**config.mk**
```make
export PLATFORM = asap7
export DESIGN_NAME = scl_frame_sequencer
export DESIGN_NICKNAME = d
export VERILOG_FILES = /design/src/rtl/scl_seq_pkg.sv /design/src/rtl/scl_seq_delay.sv /design/src/rtl/scl_frame_sequencer.sv
export SDC_FILE = /design/constraint.sdc
export NUM_CORES = 1
export LEC_CHECK = 0
export BUFFER_PORTS_ARGS = -buffer_cell BUFx2_ASAP7_75t_R
export CAP_MARGIN = 10
export CORE_MARGIN = 2
export CORE_UTILIZATION = 41
export CORNER = TC
export DETAILED_ROUTE_END_ITERATION = 10
export GPL_TIMING_DRIVEN = 0
export PLACE_DENSITY = 0.59
export SLEW_MARGIN = 20
export SYNTH_ARGS = -nofsm -noshare
export SYNTH_HDL_FRONTEND = slang
export SYNTH_HIERARCHICAL = 1
export SYNTH_MINIMUM_KEEP_SIZE = 0
export SYNTH_SLANG_ARGS = --single-unit
```
**constraint.sdc**
```tcl
# times in ps, capacitances in fF
create_clock -name i_sdr_ctrl_clk -period 610 [get_ports i_sdr_ctrl_clk]
set_clock_uncertainty 20 [all_clocks]
set_input_delay 30.5 -clock i_sdr_ctrl_clk [delete_from_list [all_inputs] [get_ports i_sdr_ctrl_clk]]
set_output_delay 30.5 -clock i_sdr_ctrl_clk [all_outputs]
set_load 2 [all_outputs]
```
**src/rtl/scl_seq_pkg.sv**
```systemverilog
// Shared types and default sizing for the SCL frame sequencer.
package scl_seq_pkg;

  typedef enum logic [2:0] {
    ST_IDLE,
    ST_START,
    ST_OD,
    ST_PP,
    ST_STOP
  } seq_state_e;

  localparam int DEF_CNT_W       = 6;
  localparam int DEF_CAS_CYCLES  = 2;
  localparam int DEF_STOP_CYCLES = 4;

endpackage

```
**src/rtl/scl_seq_delay.sv**
```systemverilog
// Loadable down-counter with a zero flag; one instance times both START and STOP.
module scl_seq_delay
  import scl_seq_pkg::*;
#(
  parameter int W = 3
) (
  input  logic         clk,
  input  logic         rst,
  input  logic         load,
  input  logic [W-1:0] load_val,
  output logic         zero
);

  logic [W-1:0] cnt_q, cnt_d;

  always_comb begin
    cnt_d = cnt_q;
    if (load)              cnt_d = load_val;
    else if (cnt_q != '0)  cnt_d = cnt_q - W'(1);
  end

  always_ff @(posedge clk or posedge rst) begin
    if (rst) cnt_q <= '0;
    else     cnt_q <= cnt_d;
  end

  assign zero = (cnt_q == '0);

endmodule

```
**src/rtl/scl_frame_sequencer.sv**
```systemverilog
// Sequences the SCL generator through START, OD cycles, PP cycles and STOP.
// Optional abort input and behaviour enabled by defining SCL_SEQ_ABORT_EN.
module scl_frame_sequencer
  import scl_seq_pkg::*;
#(
  parameter int CAS_CYCLES  = DEF_CAS_CYCLES,
  parameter int STOP_CYCLES = DEF_STOP_CYCLES,
  parameter int CNT_W       = DEF_CNT_W
) (
  input  logic             i_sdr_ctrl_clk,
  input  logic             i_sdr_ctrl_rst,
  input  logic             i_seq_req,
  input  logic [CNT_W-1:0] i_seq_od_bits,
  input  logic [CNT_W-1:0] i_seq_pp_bits,
  input  logic             i_seq_hold,
  input  logic             i_scl_pos_edge,
  input  logic             i_scl_neg_edge,
`ifdef SCL_SEQ_ABORT_EN
  input  logic             i_seq_abort,
`endif
  output logic             o_seq_ack,
  output logic             o_seq_busy,
  output logic             o_seq_done,
  output logic [CNT_W-1:0] o_seq_bit_cnt,
  output logic             o_scl_gen_pp_od,
  output logic             o_scl_gen_stall,
  output logic             o_sdr_ctrl_scl_idle,
  output logic             o_timer_cas
);

  localparam int DLY_MAX = (CAS_CYCLES > STOP_CYCLES) ? CAS_CYCLES : STOP_CYCLES;
  localparam int DLY_W   = $clog2(DLY_MAX + 1);
  localparam logic [DLY_W-1:0] CAS_VAL  = DLY_W'(CAS_CYCLES);
  localparam logic [DLY_W-1:0] STOP_VAL = DLY_W'(STOP_CYCLES);

  seq_state_e       state_q, state_d;
  logic [CNT_W-1:0] od_q, od_d, pp_q, pp_d, bit_cnt_q, bit_cnt_d, phase_bits;
  logic ack_q, ack_d, busy_q, busy_d, done_q, done_d, cas_q, cas_d;
  logic pp_od_q, pp_od_d, stall_q, stall_d, idle_q, idle_d;
  logic dly_load, dly_zero, goto_stop;
  logic [DLY_W-1:0] dly_val;

`ifdef SCL_SEQ_ABORT_EN
  logic abort_q, abort_d, armed_q, armed_d;
`else
  logic unused_neg_edge;
  assign unused_neg_edge = i_scl_neg_edge;
`endif

  scl_seq_delay #(.W(DLY_W)) u_delay (
    .clk      (i_sdr_ctrl_clk),
    .rst      (i_sdr_ctrl_rst),
    .load     (dly_load),
    .load_val (dly_val),
    .zero     (dly_zero)
  );

  always_comb begin
    state_d    = state_q;
    od_d       = od_q;
    pp_d       = pp_q;
    bit_cnt_d  = bit_cnt_q;
    ack_d      = 1'b0;
    done_d     = 1'b0;
    cas_d      = 1'b0;
    busy_d     = busy_q;
    pp_od_d    = pp_od_q;
    idle_d     = idle_q;
    dly_load   = 1'b0;
    dly_val    = CAS_VAL;
    goto_stop  = 1'b0;
    phase_bits = '0;
`ifdef SCL_SEQ_ABORT_EN
    abort_d = abort_q;
    armed_d = armed_q;
`endif
    case (state_q)
      ST_IDLE: begin
        if (i_seq_req && (i_seq_od_bits != '0 || i_seq_pp_bits != '0)) begin
          od_d     = i_seq_od_bits;
          pp_d     = i_seq_pp_bits;
          ack_d    = 1'b1;
          busy_d   = 1'b1;
          state_d  = ST_START;
          dly_load = 1'b1;
        end
      end
      ST_START: begin
`ifdef SCL_SEQ_ABORT_EN
        // Aborting before any SCL activity needs no neg edge: first pos edge ends it.
        if (i_seq_abort) begin
          abort_d = 1'b1;
          armed_d = 1'b1;
        end
`endif
        if (dly_zero) begin
          cas_d  = 1'b1;
          idle_d = 1'b0;
          if (od_q != '0) state_d = ST_OD;
          else begin
            state_d = ST_PP;
            pp_od_d = 1'b1;
          end
        end
      end
      ST_OD, ST_PP: begin
        phase_bits = (state_q == ST_OD) ? od_q : pp_q;
        if (i_scl_pos_edge) begin
          if (bit_cnt_q == phase_bits - CNT_W'(1)) begin
            bit_cnt_d = '0;
            if (state_q == ST_OD && pp_q != '0) begin
              state_d = ST_PP;
              pp_od_d = 1'b1;
            end else goto_stop = 1'b1;
          end else bit_cnt_d = bit_cnt_q + CNT_W'(1);
        end
`ifdef SCL_SEQ_ABORT_EN
        if (i_seq_abort) abort_d = 1'b1;
        if (abort_q && i_scl_neg_edge) armed_d = 1'b1;
        if (armed_q && i_scl_pos_edge) begin
          bit_cnt_d = '0;
          pp_od_d   = pp_od_q;
          goto_stop = 1'b1;
        end
`endif
        if (goto_stop) begin
          state_d  = ST_STOP;
          idle_d   = 1'b1;
          dly_load = 1'b1;
          dly_val  = STOP_VAL;
        end
      end
      ST_STOP: begin
        if (dly_zero) begin
          done_d  = 1'b1;
          busy_d  = 1'b0;
          pp_od_d = 1'b0;
          state_d = ST_IDLE;
        end
      end
      default: state_d = ST_IDLE;
    endcase
`ifdef SCL_SEQ_ABORT_EN
    if (state_q == ST_IDLE || state_q == ST_STOP) begin
      abort_d = 1'b0;
      armed_d = 1'b0;
    end
`endif
    // Keyed on the next state so stall never leaks into STOP.
    stall_d = i_seq_hold && (state_d == ST_OD || state_d == ST_PP);
  end

  always_ff @(posedge i_sdr_ctrl_clk or posedge i_sdr_ctrl_rst) begin
    if (i_sdr_ctrl_rst) begin
      state_q   <= ST_IDLE;
      od_q      <= '0;
      pp_q      <= '0;
      bit_cnt_q <= '0;
      ack_q     <= 1'b0;
      busy_q    <= 1'b0;
      done_q    <= 1'b0;
      cas_q     <= 1'b0;
      pp_od_q   <= 1'b0;
      stall_q   <= 1'b0;
      idle_q    <= 1'b1;
`ifdef SCL_SEQ_ABORT_EN
      abort_q   <= 1'b0;
      armed_q   <= 1'b0;
`endif
    end else begin
      state_q   <= state_d;
      od_q      <= od_d;
      pp_q      <= pp_d;
      bit_cnt_q <= bit_cnt_d;
      ack_q     <= ack_d;
      busy_q    <= busy_d;
      done_q    <= done_d;
      cas_q     <= cas_d;
      pp_od_q   <= pp_od_d;
      stall_q   <= stall_d;
      idle_q    <= idle_d;
`ifdef SCL_SEQ_ABORT_EN
      abort_q   <= abort_d;
      armed_q   <= armed_d;
`endif
    end
  end

  assign o_seq_ack           = ack_q;
  assign o_seq_busy          = busy_q;
  assign o_seq_done          = done_q;
  assign o_seq_bit_cnt       = bit_cnt_q;
  assign o_scl_gen_pp_od     = pp_od_q;
  assign o_scl_gen_stall     = stall_q;
  assign o_sdr_ctrl_scl_idle = idle_q;
  assign o_timer_cas         = cas_q;

endmodule

```
* After elaboration in Yosys (flattened, before gate mapping)
Index checks and enable logic that the tools add are counted. Widths: inputs -> output; s select.
Cells by class: add/sub/neg operators 3, eq/ne operators 15, muxes and demuxes 37, reductions and logical operators 22
Operators with widths (number):
- $mux 3 | 11
- $reduce_bool 6->1 | 4
- $mux 1 | 19
- $ne 2x2->1 const B | 8
- $eq 3x2->1 const B | 4
- $mux 6 | 2
- $pmux 3 s4 | 1
- $reduce_and 7->1 | 1
- $add 6x1->6 const B | 1
- $eq 6x6->1 | 1
- $logic_not 3->1 | 2
- $pmux 1 s2 | 3
- $reduce_and 3->1 | 2
- $reduce_bool 2->1 | 3
- $reduce_bool 3->1 | 2
- $sub 6x1->6 const B | 1
- $reduce_and 2->1 | 2
- $eq 3x1->1 const B | 1
- $eq 3x3->1 const B | 1
- $logic_and 1x1->1 | 3
- $pmux 1 s3 | 1
- $sub 3x1->3 const B | 1
- $logic_or 1x1->1 | 2
- $reduce_or 2->1 | 1
Word-level totals: register bits after elaboration 31, input port bits 18, output and inout port bits 13, logic and storage cells 89

* Logic depth before layout (Yosys ltp)
Gate-level depths: netlist of run 1.
word-level depth 12, gate-level depth with buffers 11, depth with buffers taken out 10

* Cells and area by module
Netlist of run 1, hierarchy kept.
By module, submodules not included:
- scl_frame_sequencer | times used 1, cells an instance 196, area each 27.469 um^2, seq. area each 10.614 um^2
- scl_seq_delay | times used 1, cells an instance 17, area each 2.274 um^2, seq. area each 1.137 um^2

* Least setup slack after synthesis of run 1
OpenSTA, ideal clock, no wires.
path type register to register, from register state_q[1], to register u_delay.cnt_q[0], library setup time 8.4 ps, arrival time 394.9 ps, data required time 581.6 ps, slack 186.7 ps, stages on the path, launching flop included 12, path buffers 2, period minus slack after synthesis 423.3 ps, path through DFFASRHQNx1 > BUFx6f > OR5x1 > AOI22x1 > AND5x2 > AO211x2 > AND4x1 > BUFx6f > OR2x2 > INVx2 > OA211x2 > AO21x2
Between the ends: word-level cells in the longest chain between the ends 10, elaborated cells on any way between the ends 17, those cells by class add/sub (1); eq/ne (3); mux (9); reduce/logical (4)
RTL lines:
- start: declaration | RTL line scl_frame_sequencer.sv:36 | seq_state_e state_q, state_d;
- start signal: assignment | RTL line scl_frame_sequencer.sv:171 | state_q <= state_d;
- $eq 3x2->1 | RTL line scl_frame_sequencer.sv:77, scl_frame_sequencer.sv:107, scl_frame_sequencer.sv:111
- $mux 6 | RTL line scl_frame_sequencer.sv:107 | phase_bits = (state_q == ST_OD) ? od_q : pp_q;
- $sub 6x1->6 | RTL line scl_frame_sequencer.sv:109 | if (bit_cnt_q == phase_bits - CNT_W'(1)) begin
- $eq 6x6->1 | RTL line scl_frame_sequencer.sv:109
- $mux 1 | RTL line scl_frame_sequencer.sv:109
- $mux 1 | RTL line scl_frame_sequencer.sv:108 | if (i_scl_pos_edge) begin
- $mux 1 | RTL line scl_frame_sequencer.sv:77 | case (state_q)
- $mux 1 | RTL line scl_frame_sequencer.sv:126 | if (goto_stop) begin
- $pmux 1 s2 * | RTL line scl_frame_sequencer.sv:77
- via dly_load | RTL line scl_frame_sequencer.sv:40 | logic dly_load, dly_zero, goto_stop;
- $mux 3 or $reduce_bool 2->1 (tied branches)
- end signal: assignment | RTL line scl_seq_delay.sv:24 | else cnt_q <= cnt_d;
- end: declaration | RTL line scl_seq_delay.sv:14 | logic [W-1:0] cnt_q, cnt_d;
Mark *: on every way through the listed nets, which the timed path passes. The rest lies on a longest branch. The select of a mux whose other input is x is not followed. A chain may end at the register's enable or synchronous reset.

* Worst setup path in the final report of run 1
from register state_q[1], to register u_delay.cnt_q[2]
Between the ends: word-level cells in the longest chain between the ends 10, elaborated cells on any way between the ends 18, those cells by class add/sub (1); eq/ne (3); mux (10); reduce/logical (4)
RTL lines:
- $eq 3x2->1 | RTL line scl_frame_sequencer.sv:77, scl_frame_sequencer.sv:107, scl_frame_sequencer.sv:111
- $mux 6 | RTL line scl_frame_sequencer.sv:107
- $sub 6x1->6 | RTL line scl_frame_sequencer.sv:109
- $eq 6x6->1 | RTL line scl_frame_sequencer.sv:109
- $mux 1 | RTL line scl_frame_sequencer.sv:109
- $mux 1 | RTL line scl_frame_sequencer.sv:108
- $mux 1 | RTL line scl_frame_sequencer.sv:77
- $mux 3 | RTL line scl_frame_sequencer.sv:126
- $mux 3 * | RTL line scl_frame_sequencer.sv:77
- via dly_val[2] | RTL line scl_frame_sequencer.sv:41 | logic [DLY_W-1:0] dly_val;
- $mux 3 * | RTL line scl_seq_delay.sv:18 | if (load) cnt_d = load_val;
Marked as above.

==> flow_summary.toml, run 1 <==
[die]
die_h_um = 12.5
design.portCount = 31
die-width_um = 12.5
core.rowCount = 30
start_util_pct = 43.6
coreArea_um2 = 68.2
die_area_um2 = 157

[route]
drc = 0
drt_first_iter_violations = 67
drt.antenna.violating_nets = 0
route.layer.m2.wl_um = 233
via_count = 2205
wl_m3_um = 294
routed_wirelength_um = 602
wl_per_cell_um = 1.62
via_per_inst = 5.94
routed-wl-m4_um = 56
total_iterations_of_the_first_detailed_routing_run = 3

[clock_network]
tritoncts.num_buffers = 5
clock_latency_ps = 51
cts_tree = "built"
cts_repair_resize_count = 0
clock_sink_count = 31
worst_setup_hold_path_clk_slew_ps = 30
h-tree-depth = 2
clk_root_buffer_cell = "BUFx2_ASAP7_75t_R"
max-clock-path-buffers = 2

[sta]
maximum_clock_frequency_ghz = 2.21
timing_max_transition_violations_final = 0
min_period_over_period_pct = 74.2
worst_slack_ps = 157
setup_viol_count_final = 0
layout_min_cycle_time_ps = 453
max_slew.worst_pin.slew_ps = 64.3
worst_hold_slack_ps = 4.18
final_hold_vio_count = 0
setup_repair_after_global_routing_missed_its_margin = "no"
finalSetupTns_ps = 0
relative_slew_slack_pct = 79.9

[place]
port-buffer-count = 29
pre_cts_ws_ps = 165
dp_hpwl_um = 462
place_inst = 331
gp_congestion = 0.558

[setup_path]
cp_delay_by_family_top = "simple AND/OR/NAND/NOR gates"
critical_path_peak_fanout = 10
worst_setup_path_end_kind = "flip-flop"
cpMaxStageDelayCell = "DFFASRHQNx1_ASAP7_75t_R"
critical_path.most_common_cell = "BUFx6f_ASAP7_75t_R"
timing.critical_path.required_ps = 637
worstSetupPathType = "reg -> reg"
worst-endpoint-arrival_ps = 480
max_stage_delay_ps = 76
critPathLaunchType = "flip-flop"
crit_path_cells = "BUFx6f, OR5x1, AOI22x1, AND5x2, AO211x2, AND4x1, BUFx6f, OR2x2, INVx2, OA211x2, AO21x2"
worst-path-buf-inv = 3

[final_layout]
synth_to_final_area_change_pct = 27.6
final_core_util_pct = 55.6
most-common-layout-cells = "BUFx2_ASAP7_75t_R (71), DFFASRHQNx1_ASAP7_75t_R (31), TIEHIx1_ASAP7_75t_R (31)"
nFillCells = 400
drive_gt1_share_pct = 42.1
insertedDiodeCount = 0
final_nets = 329
layout.cells.most_common = "BUFx2_ASAP7_75t_R"
final_cell_count_no_fill = 371

[grt]
first_global_vias = 2124
wire_length_of_the_first_global_routing_pass_um = 996
grt_overflow_total = 0
largest_net_degree_at_the_start_of_global_routing = 29
grt.total_usage_pct = 4.99

[pwr]
cellPowerDensity_nw_per_um2 = 6580
leakagePower_nw = 29.0
peakVddDrop_v = 0.00129

[yosys]
synth-seq-area-share_pct = 39.5
avgSynthCellArea_um2 = 0.140
yosysTopAreaCellShare_pct = 39.5
post_synth_main_area_contributors = "DFFASRHQNx1_ASAP7_75t_R (40%), NAND2x1_ASAP7_75t_R (5.6%), OA21x2_ASAP7_75t_R (5.1%), INVx1_ASAP7_75t_R (4.1%), AND3x1_ASAP7_75t_R (3.2%)"
postSynth.topFlopCell = "DFFASRHQNx1_ASAP7_75t_R"
netlist-cell-type-count = 40
postSynth.asyncResetShare_pct = 100
area_leader_netlist = "DFFASRHQNx1_ASAP7_75t_R"
synthesis.instances = 213
ys_seq_elements = 31
synth.yosys.warnings = 33
post_synth_instance_area_um2 = 29.7

[flow_run]
cap_viol_max_count = 0

[min_path]
hold_path.class = "in -> reg"

[status]
outcome = "finished clean"
-- synthesized netlist by cell type, drive strengths merged (2+ instances only) --
library cell  instances
OAI21                 8
OA211                 5
OA21                 15
OA31                  4
DFFASRHQN            31
OA22                  3
AOI22                 2
OR5                   5
OR3                   6
AOI21                 7
AND4                  7
AND2                  7
AO21                 13
INV                  33
AO31                  3
NOR2                  4
TIEHI                 2
OR4                   2
NAND2                20
AND5                  3
AND3                 11
AOI211                2
OR2                   3
BUF                   8
-- logic make-up after synthesis --
| logic type | after synthesis | share of synthesized area, % |
|---|---|---|
| xor+xnor | 2 | 1.08 |
| simple gates | 70 | 23.1 |
| buf+inv | 41 | 7.60 |
| other cells | 3 | 0.441 |
| compound gates | 66 | 28.2 |
| flops | 31 | 39.5 |
-- final timing paths --
kind	startpoint	endpoint	slack (ps)	depth (start not counted)
max	state_q[1]	u_delay/cnt_q[2]	157	11
min	i_seq_hold	o_scl_gen_stall	4	5
max reg2reg	state_q[1]	u_delay/cnt_q[2]	157	11
min reg2reg	o_seq_busy	o_seq_busy	35	1
max in group asynchronous	i_sdr_ctrl_rst	o_seq_bit_cnt[0]	490	6
min in group asynchronous	i_sdr_ctrl_rst	o_seq_ack	19	5
-- state kept, by name, summed over array words and instances, names as in the netlist --
name	count
o_seq_bit_cnt	6
o_scl_gen_stall	1
state_q	3
o_seq_busy	1
o_scl_gen_pp_od	1
od_q	6
o_seq_done	1
o_timer_cas	1
pp_q	6
u_delay/cnt_q	3
o_sdr_ctrl_scl_idle	1
o_seq_ack	1
-- final cells by class --
| class | instances | area [um2] | area share, % |
|---|---|---|---|
| Inverter | 33 | 1.52 | 4.00 |
| Sequential cell | 31 | 11.8 | 31.0 |
| Buffer | 8 | 0.744 | 1.96 |
| Clock buffer | 6 | 0.437 | 1.15 |
| Clock inverter | 1 | 0.0729 | 0.192 |
| Multi-Input combinational cell | 138 | 15.6 | 41.1 |
| Tap cell | 60 | 1.75 | 4.61 |
| Tie cell | 32 | 1.40 | 3.69 |
| Timing Repair Buffer | 62 | 4.67 | 12.3 |
-- timing repair --
item	4_1_cts	5_1_grt
hold buffers	29	2
setup buffers	0	0
endpoints found under the setup margin	0	0
endpoints found under the hold margin	16	4
-- worst reg2reg max path, stage delays in order, from the launching register on --
cell                     delay, ps
DFFASRHQNx1_ASAP7_75t_R         76
BUFx6f_ASAP7_75t_R              31
OR5x1_ASAP7_75t_R               57
AOI22x1_ASAP7_75t_R             39
AND5x2_ASAP7_75t_R              43
AO211x2_ASAP7_75t_R             29
AND4x1_ASAP7_75t_R              37
BUFx6f_ASAP7_75t_R              21
OR2x2_ASAP7_75t_R               25
INVx2_ASAP7_75t_R               10
OA211x2_ASAP7_75t_R             35
AO21x2_ASAP7_75t_R              26
-- metrics by stage --
stage | area, um2 | power [mW]
6_report | 37.9 | 0.250
5_1_grt | 37.9 | 0.261
3_3_place_gp | 34.9 | 0.217
2_1_floorplan | 31.0 | 0.196
3_5_place_dp | 34.9 | 0.218
4_1_cts | 37.5 | 0.251
-- metal layers --
| layer | vias up | GRT usage (%) | share of wire, % |
|---|---|---|---|
| M1 | 909 | - | - |
| M2 | 1194 | 10.5 | 39 |
| M3 | 85 | 10.1 | 49 |
| M4 | 17 | 2.36 | 9.3 |
| M5 | 0 | 1.38 | 2.8 |
| M6 | 0 | 0 | 0 |
| M7 | - | 0 | 0 |
-- where the power goes --
part	leakage, nW	total [mW]	switching (mW)	internal, mW
clock network	0.486	0.0310	0.0204	0.0106
registers	5.46	0.0860	0.0143	0.0717
logic	23.0	0.133	0.0701	0.0627
(Power assumes the default switching activity.)
==> run 2: changes to the inputs <==
--- a/config.mk
+++ b/config.mk
@@ -12,7 +12,7 @@
 export CORNER = TC
 export DETAILED_ROUTE_END_ITERATION = 10
 export GPL_TIMING_DRIVEN = 0
-export PLACE_DENSITY = 0.59
+export PLACE_DENSITY = 0.61
 export SLEW_MARGIN = 20
 export SYNTH_ARGS = -nofsm -noshare
 export SYNTH_HDL_FRONTEND = slang
==> constraint.sdc (replaced) <==
# times in ps, capacitances in fF
create_clock -name i_sdr_ctrl_clk -period 410 [get_ports i_sdr_ctrl_clk]
set_clock_uncertainty 20 [all_clocks]
set_input_delay 20.5 -clock i_sdr_ctrl_clk [delete_from_list [all_inputs] [get_ports i_sdr_ctrl_clk]]
set_output_delay 20.5 -clock i_sdr_ctrl_clk [all_outputs]
set_load 2 [all_outputs]
==> run 2 against run 1 <==
Compared with the run above:
- the run now ends with setup timing unresolved
- design area up 4.2%
- sequential cell count unchanged
- global-route usage up 0.074 points
- sequential power up 49%
- first-iteration DRC count down 6.0%
- clock power up 47%
- critical path depth down 1
- non-clock buffer count up 18
- highest routed layer unchanged
==> flow_summary.toml, run 2 (synthesis results as in run 1) <==
[route]
wl_m3_um = 306
routed_wirelength_um = 628
routed-wl-m4_um = 54
route.layer.m2.wl_um = 253
via_per_inst = 6.05
wl_per_cell_um = 1.61
drc = 0
total_iterations_of_the_first_detailed_routing_run = 4
drt.antenna.violating_nets = 0
via_count = 2354
drt_first_iter_violations = 63

[sta]
worst_slack_ps = -0.308
timing_max_transition_violations_final = 0
relative_slew_slack_pct = 80.1
final_hold_vio_count = 0
max_slew.worst_pin.slew_ps = 63.8
min_period_over_period_pct = 100
worst_hold_slack_ps = 3.78
setup_repair_after_global_routing_missed_its_margin = "yes"
setup_viol_count_final = 1
layout_min_cycle_time_ps = 410
maximum_clock_frequency_ghz = 2.44

[final_layout]
synth_to_final_area_change_pct = 32.8
insertedDiodeCount = 0
drive_gt1_share_pct = 45.9
layout.cells.most_common = "BUFx2_ASAP7_75t_R"
most-common-layout-cells = "BUFx2_ASAP7_75t_R (81), DFFASRHQNx1_ASAP7_75t_R (31), TIEHIx1_ASAP7_75t_R (31)"
final_nets = 347
nFillCells = 404

[die]
die_h_um = 12.5
design.portCount = 31
die-width_um = 12.5
die_area_um2 = 157
core.rowCount = 30
coreArea_um2 = 68.2
start_util_pct = 43.6

[setup_path]
setup.worst_path.end = "u_delay/cnt_q[2]"
rrSetupSlack_ps = -0.3
critical_path_peak_fanout = 6
critPathLaunchType = "flip-flop"
worst-r2r-cell-count = 10
worstSetupPathType = "reg -> reg"
worst_setup_path_end_kind = "flip-flop"
timing.critical_path.required_ps = 436
worst-endpoint-arrival_ps = 436
critical_path.startpoint = "state_q[1]"
rr_startpoint = "state_q[1]"
critical_path.reg2reg.endpoint = "u_delay/cnt_q[2]"

[pwr]
leakagePower_nw = 31.8
power.share.sequential_pct = 33.7
power.internal_mw = 0.222
power.switching_fraction_pct = 41.7
reported_net_switching_power_mw = 0.159
clock_power_share_pct = 12.0
combinationalPowerShare_pct = 54.3
cellPowerDensity_nw_per_um2 = 9630
peakVddDrop_v = 0.00252

[grt]
grt_overflow_total = 0
wire_length_of_the_first_global_routing_pass_mm = 1.03
largest_net_degree_at_the_start_of_global_routing = 29
first_global_vias = 2167
grt.total_usage_pct = 5.07

[clock_network]
cts_tree = "built"
clock_sink_count = 31
tritoncts.num_buffers = 5
clk_root_buffer_cell = "BUFx2_ASAP7_75t_R"
clock_latency_ps = 50
worst_setup_hold_path_clk_slew_ps = 29
max-clock-path-buffers = 2
h-tree-depth = 2

[place]
port-buffer-count = 29
gp_congestion = 0.564
pre_cts_ws_ps = -26.0
dp_hpwl_um = 467

[status]
outcome = "complete, but fails checks"
violations = "setup timing"

[min_path]
hold_path.class = "in -> reg"

[flow_run]
cap_viol_max_count = 0
-- run 2: cell types whose count changed in the layout (fill, tap and decap cells not counted), moves of 2 or more --
cell / delta
BUFx2_ASAP7_75t_R: +10
INVx3_ASAP7_75t_R: +2
BUFx3_ASAP7_75t_R: +8
INVx2_ASAP7_75t_R: -2
-- run 2: worst max-delay path, stage by stage, from the launching register on --
cell and delay [ps]:
DFFASRHQNx1_ASAP7_75t_R 77, BUFx6f_ASAP7_75t_R 29, OR5x1_ASAP7_75t_R 56, AOI22x1_ASAP7_75t_R 23, AND5x2_ASAP7_75t_R 35, AO211x2_ASAP7_75t_R 29
AND4x2_ASAP7_75t_R 40, OR2x6_ASAP7_75t_R 27, INVx3_ASAP7_75t_R 7, OA211x2_ASAP7_75t_R 34, AO21x2_ASAP7_75t_R 26
-- run 2: worst min path at each step --
stage	cells after the start	slack (ps)	to	from
after CTS	4	0.7	od_q[5]	i_seq_od_bits[5]
after detailed placement	2	6	u_delay/cnt_q[0]	i_sdr_ctrl_rst
final	4	4	od_q[3]	i_seq_od_bits[3]
after global placement	2	5	u_delay/cnt_q[0]	i_sdr_ctrl_rst
after floorplan	1	-14	u_delay/cnt_q[0]	i_sdr_ctrl_rst
after global routing	4	0.1	pp_q[3]	i_seq_pp_bits[3]
-- run 2: layout make-up --
type / instances / area (um2) / share of cell area [%]
Clock buffer: 6 / 0.437 / 1.11
Clock inverter: 1 / 0.0729 / 0.185
Timing Repair Buffer: 81 / 6.24 / 15.8
Buffer: 7 / 0.598 / 1.51
Sequential cell: 31 / 11.8 / 29.7
Inverter: 33 / 1.55 / 3.91
Tie cell: 32 / 1.40 / 3.54
Tap cell: 60 / 1.75 / 4.43
Multi-Input combinational cell: 138 / 15.7 / 39.8
-- run 2: what timing repair did --
action	in CTS	in global routing
endpoints found under the hold margin	17	10
endpoints found under the setup margin	3	3
pin swaps	1	4
gates cloned	0	0
setup buffers	7	2
hold buffers	34	7
gates resized for setup	2	1
-- run 2: layer usage --
| layer | global-route usage [%] | share of wire, % |
|---|---|---|
| M7 | 0 | 0 |
| M6 | 0 | 0 |
| M5 | 1.01 | 2.1 |
| M4 | 2.30 | 8.6 |
| M3 | 10.3 | 49 |
| M2 | 11.1 | 40 |
-- run 2: per-stage QoR --
step	setup TNS, ps	total power [mW]	util, %	area (um2)	cells
final	-0.308	0.380	57.9	39.5	389
after global placement	-55.8	0.324	51.3	35.0	331
after floorplan	-8.38	0.292	-	31.1	242
after global routing	-14.0	0.397	57.9	39.5	389
after detailed placement	-59.6	0.325	51.3	35.0	331
after CTS	-1.50	0.379	56.7	38.7	379
-- run 2: power by group through the flow --
stage                     Sequential [mW]  Clock [mW]  Combinational (mW)
after global routing                0.130      0.0489               0.218
after CTS                           0.128      0.0467               0.204
after detailed placement            0.131           0               0.194
final                               0.128      0.0455               0.207
after floorplan                     0.127           0               0.164
after global placement              0.131           0               0.193
==> run 3: changes to the inputs <==
--- a/config.mk
+++ b/config.mk
@@ -11,7 +11,6 @@
 export CORE_UTILIZATION = 41
 export CORNER = TC
 export DETAILED_ROUTE_END_ITERATION = 10
-export GPL_TIMING_DRIVEN = 0
 export PLACE_DENSITY = 0.61
 export SLEW_MARGIN = 20
 export SYNTH_ARGS = -nofsm -noshare
==> run 3 against run 2 <==
Compared with the run above:
- the flow now finishes without violations
- register-to-register slack gained 11 ps
- via count shrank 0.13%
- routed wire length rose by 0.48%
- worst hold slack worse by 0.39 ps
- utilization rose by 0.62 points
- combinational power rose by 5%
- sequential cell count did not move
- design area increased by 1.1%
- die area unchanged
- critical endpoint is now u_delay/cnt_q[0]
- highest routed layer unchanged
==> flow_summary.toml, run 3 (synthesis results as in run 1) <==
[clock_network]
worst_setup_hold_path_clk_slew_ps = 30
clock_latency_ps = 51
clk_root_buffer_cell = "BUFx2_ASAP7_75t_R"
tritoncts.num_buffers = 5
cts_tree = "built"
max-clock-path-buffers = 2
h-tree-depth = 2
clock_sink_count = 31

[final_layout]
layout.cells.most_common = "BUFx2_ASAP7_75t_R"
synth_to_final_area_change_pct = 34.3
final_nets = 348
insertedDiodeCount = 0
most-common-layout-cells = "BUFx2_ASAP7_75t_R (75), DFFASRHQNx1_ASAP7_75t_R (31), TIEHIx1_ASAP7_75t_R (31)"
drive_gt1_share_pct = 45.9

[sta]
finalSetupTns_ps = 0
final_hold_vio_count = 0
timing_max_transition_violations_final = 0
layout_min_cycle_time_ps = 400
setup_viol_count_final = 0
max_slew.worst_pin.slew_ps = 90.8
min_period_over_period_pct = 97.5
relative_slew_slack_pct = 71.6
maximum_clock_frequency_ghz = 2.50
setup_repair_after_global_routing_missed_its_margin = "no"
worst_hold_slack_ps = 3.39

[place]
gp_congestion = 0.568
port-buffer-count = 29
dp_hpwl_um = 493

[setup_path]
worst_setup_path_end_kind = "flip-flop"
timing.critical_path.required_ps = 438
worst-endpoint-arrival_ps = 427
critical_path_peak_fanout = 5
worstSetupPathType = "reg -> reg"
critPathLaunchType = "flip-flop"

[grt]
grt.total_usage_pct = 5.18
first_global_vias = 2240
grt_overflow_total = 0
wire_length_of_the_first_global_routing_pass_mm = 1.06
largest_net_degree_at_the_start_of_global_routing = 29

[pwr]
leakagePower_nw = 32.7
cellPowerDensity_nw_per_um2 = 10100
peakVddDrop_v = 0.00241

[die]
die-width_um = 12.5
die_area_um2 = 157
coreArea_um2 = 68.2
design.portCount = 31
start_util_pct = 43.6
die_h_um = 12.5
core.rowCount = 30

[route]
drt_first_iter_violations = 41
routed_wirelength_um = 631
wl_per_cell_um = 1.61
drt.antenna.violating_nets = 0
total_iterations_of_the_first_detailed_routing_run = 3
drc = 0
via_count = 2351
via_per_inst = 6.01

[flow_run]
cap_viol_max_count = 0

[status]
outcome = "finished clean"

[min_path]
hold_path.class = "in -> reg"
## run 3: cell count changes in the layout (fill, tap and decap cells not counted), sizes merged
| cell | delta |
|---|---|
| BUF | +3 |
| INV | -1 |
## run 3: power breakdown
part           total, mW  internal, mW  switching (mW)
clock network     0.0574        0.0273          0.0301
logic              0.217         0.109           0.107
registers          0.130         0.107          0.0236
## run 3: metal layers
metal / routed length, um / share of wire [%] / up-vias / global-route usage, %
M7: 0 / 0 / - / 0
M5: 19 / 3.0 / 0 / 1.38
M3: 298 / 47 / 104 / 10.1
M6: 0 / 0 / 0 / 0
M2: 251 / 40 / 1282 / 11.6
M1: - / - / 948 / -
M4: 61 / 9.7 / 17 / 2.15
## run 3: area by class of cell
cell class                      instances  area, um2
Inverter                               33       1.53
Timing Repair Buffer                   89       7.09
Fill cell                             401       28.3
Clock buffer                            8      0.714
Multi-Input combinational cell        138       15.7
Sequential cell                        31       11.8
Tie cell                               32       1.40
Tap cell                               60       1.75
## run 3: per-stage QoR
stage	power [mW]	util [%]	cell area, um2	instances	setup WS, ps
global placement	0.341	52.9	36.1	341	13.9
finish	0.404	58.5	39.9	391	10.2
detailed placement	0.343	52.9	36.1	341	11.7
floorplan	0.292	-	31.1	242	-4.19
global route	0.422	58.5	39.9	391	0.0196
CTS	0.405	57.7	39.4	384	5.99
## run 3: final timing paths
check,from,to,slack [ps],cells after the start
min in group asynchronous,i_sdr_ctrl_rst,u_delay/cnt_q[0],11,6
worst max-delay path,state_q[0],u_delay/cnt_q[0],10,11
worst min-delay path,i_seq_od_bits[3],od_q[3],3,4
max in group asynchronous,i_sdr_ctrl_rst,o_sdr_ctrl_scl_idle,293,6
worst min register to register,o_seq_busy,o_seq_busy,38,1
worst max register to register,state_q[0],u_delay/cnt_q[0],10,11
## run 3: critical path, stage by stage, from the launching register on
cell                     delay [ps]
DFFASRHQNx1_ASAP7_75t_R          76
INVx2_ASAP7_75t_R                23
BUFx3_ASAP7_75t_R                27
OR5x1_ASAP7_75t_R                28
AND5x1_ASAP7_75t_R               42
OA22x2_ASAP7_75t_R               23
OA22x2_ASAP7_75t_R               23
AND4x2_ASAP7_75t_R               40
OR2x6_ASAP7_75t_R                26
INVx3_ASAP7_75t_R                 7
OA211x2_ASAP7_75t_R              34
AO21x2_ASAP7_75t_R               26
## run 3: timing repair
action | in CTS | in global routing
setup buffers | 0 | 3
setup endpoints to repair | 0 | 2
hold buffers | 35 | 4
resized for setup | 0 | 1
endpoints found under the hold margin | 46 | 4
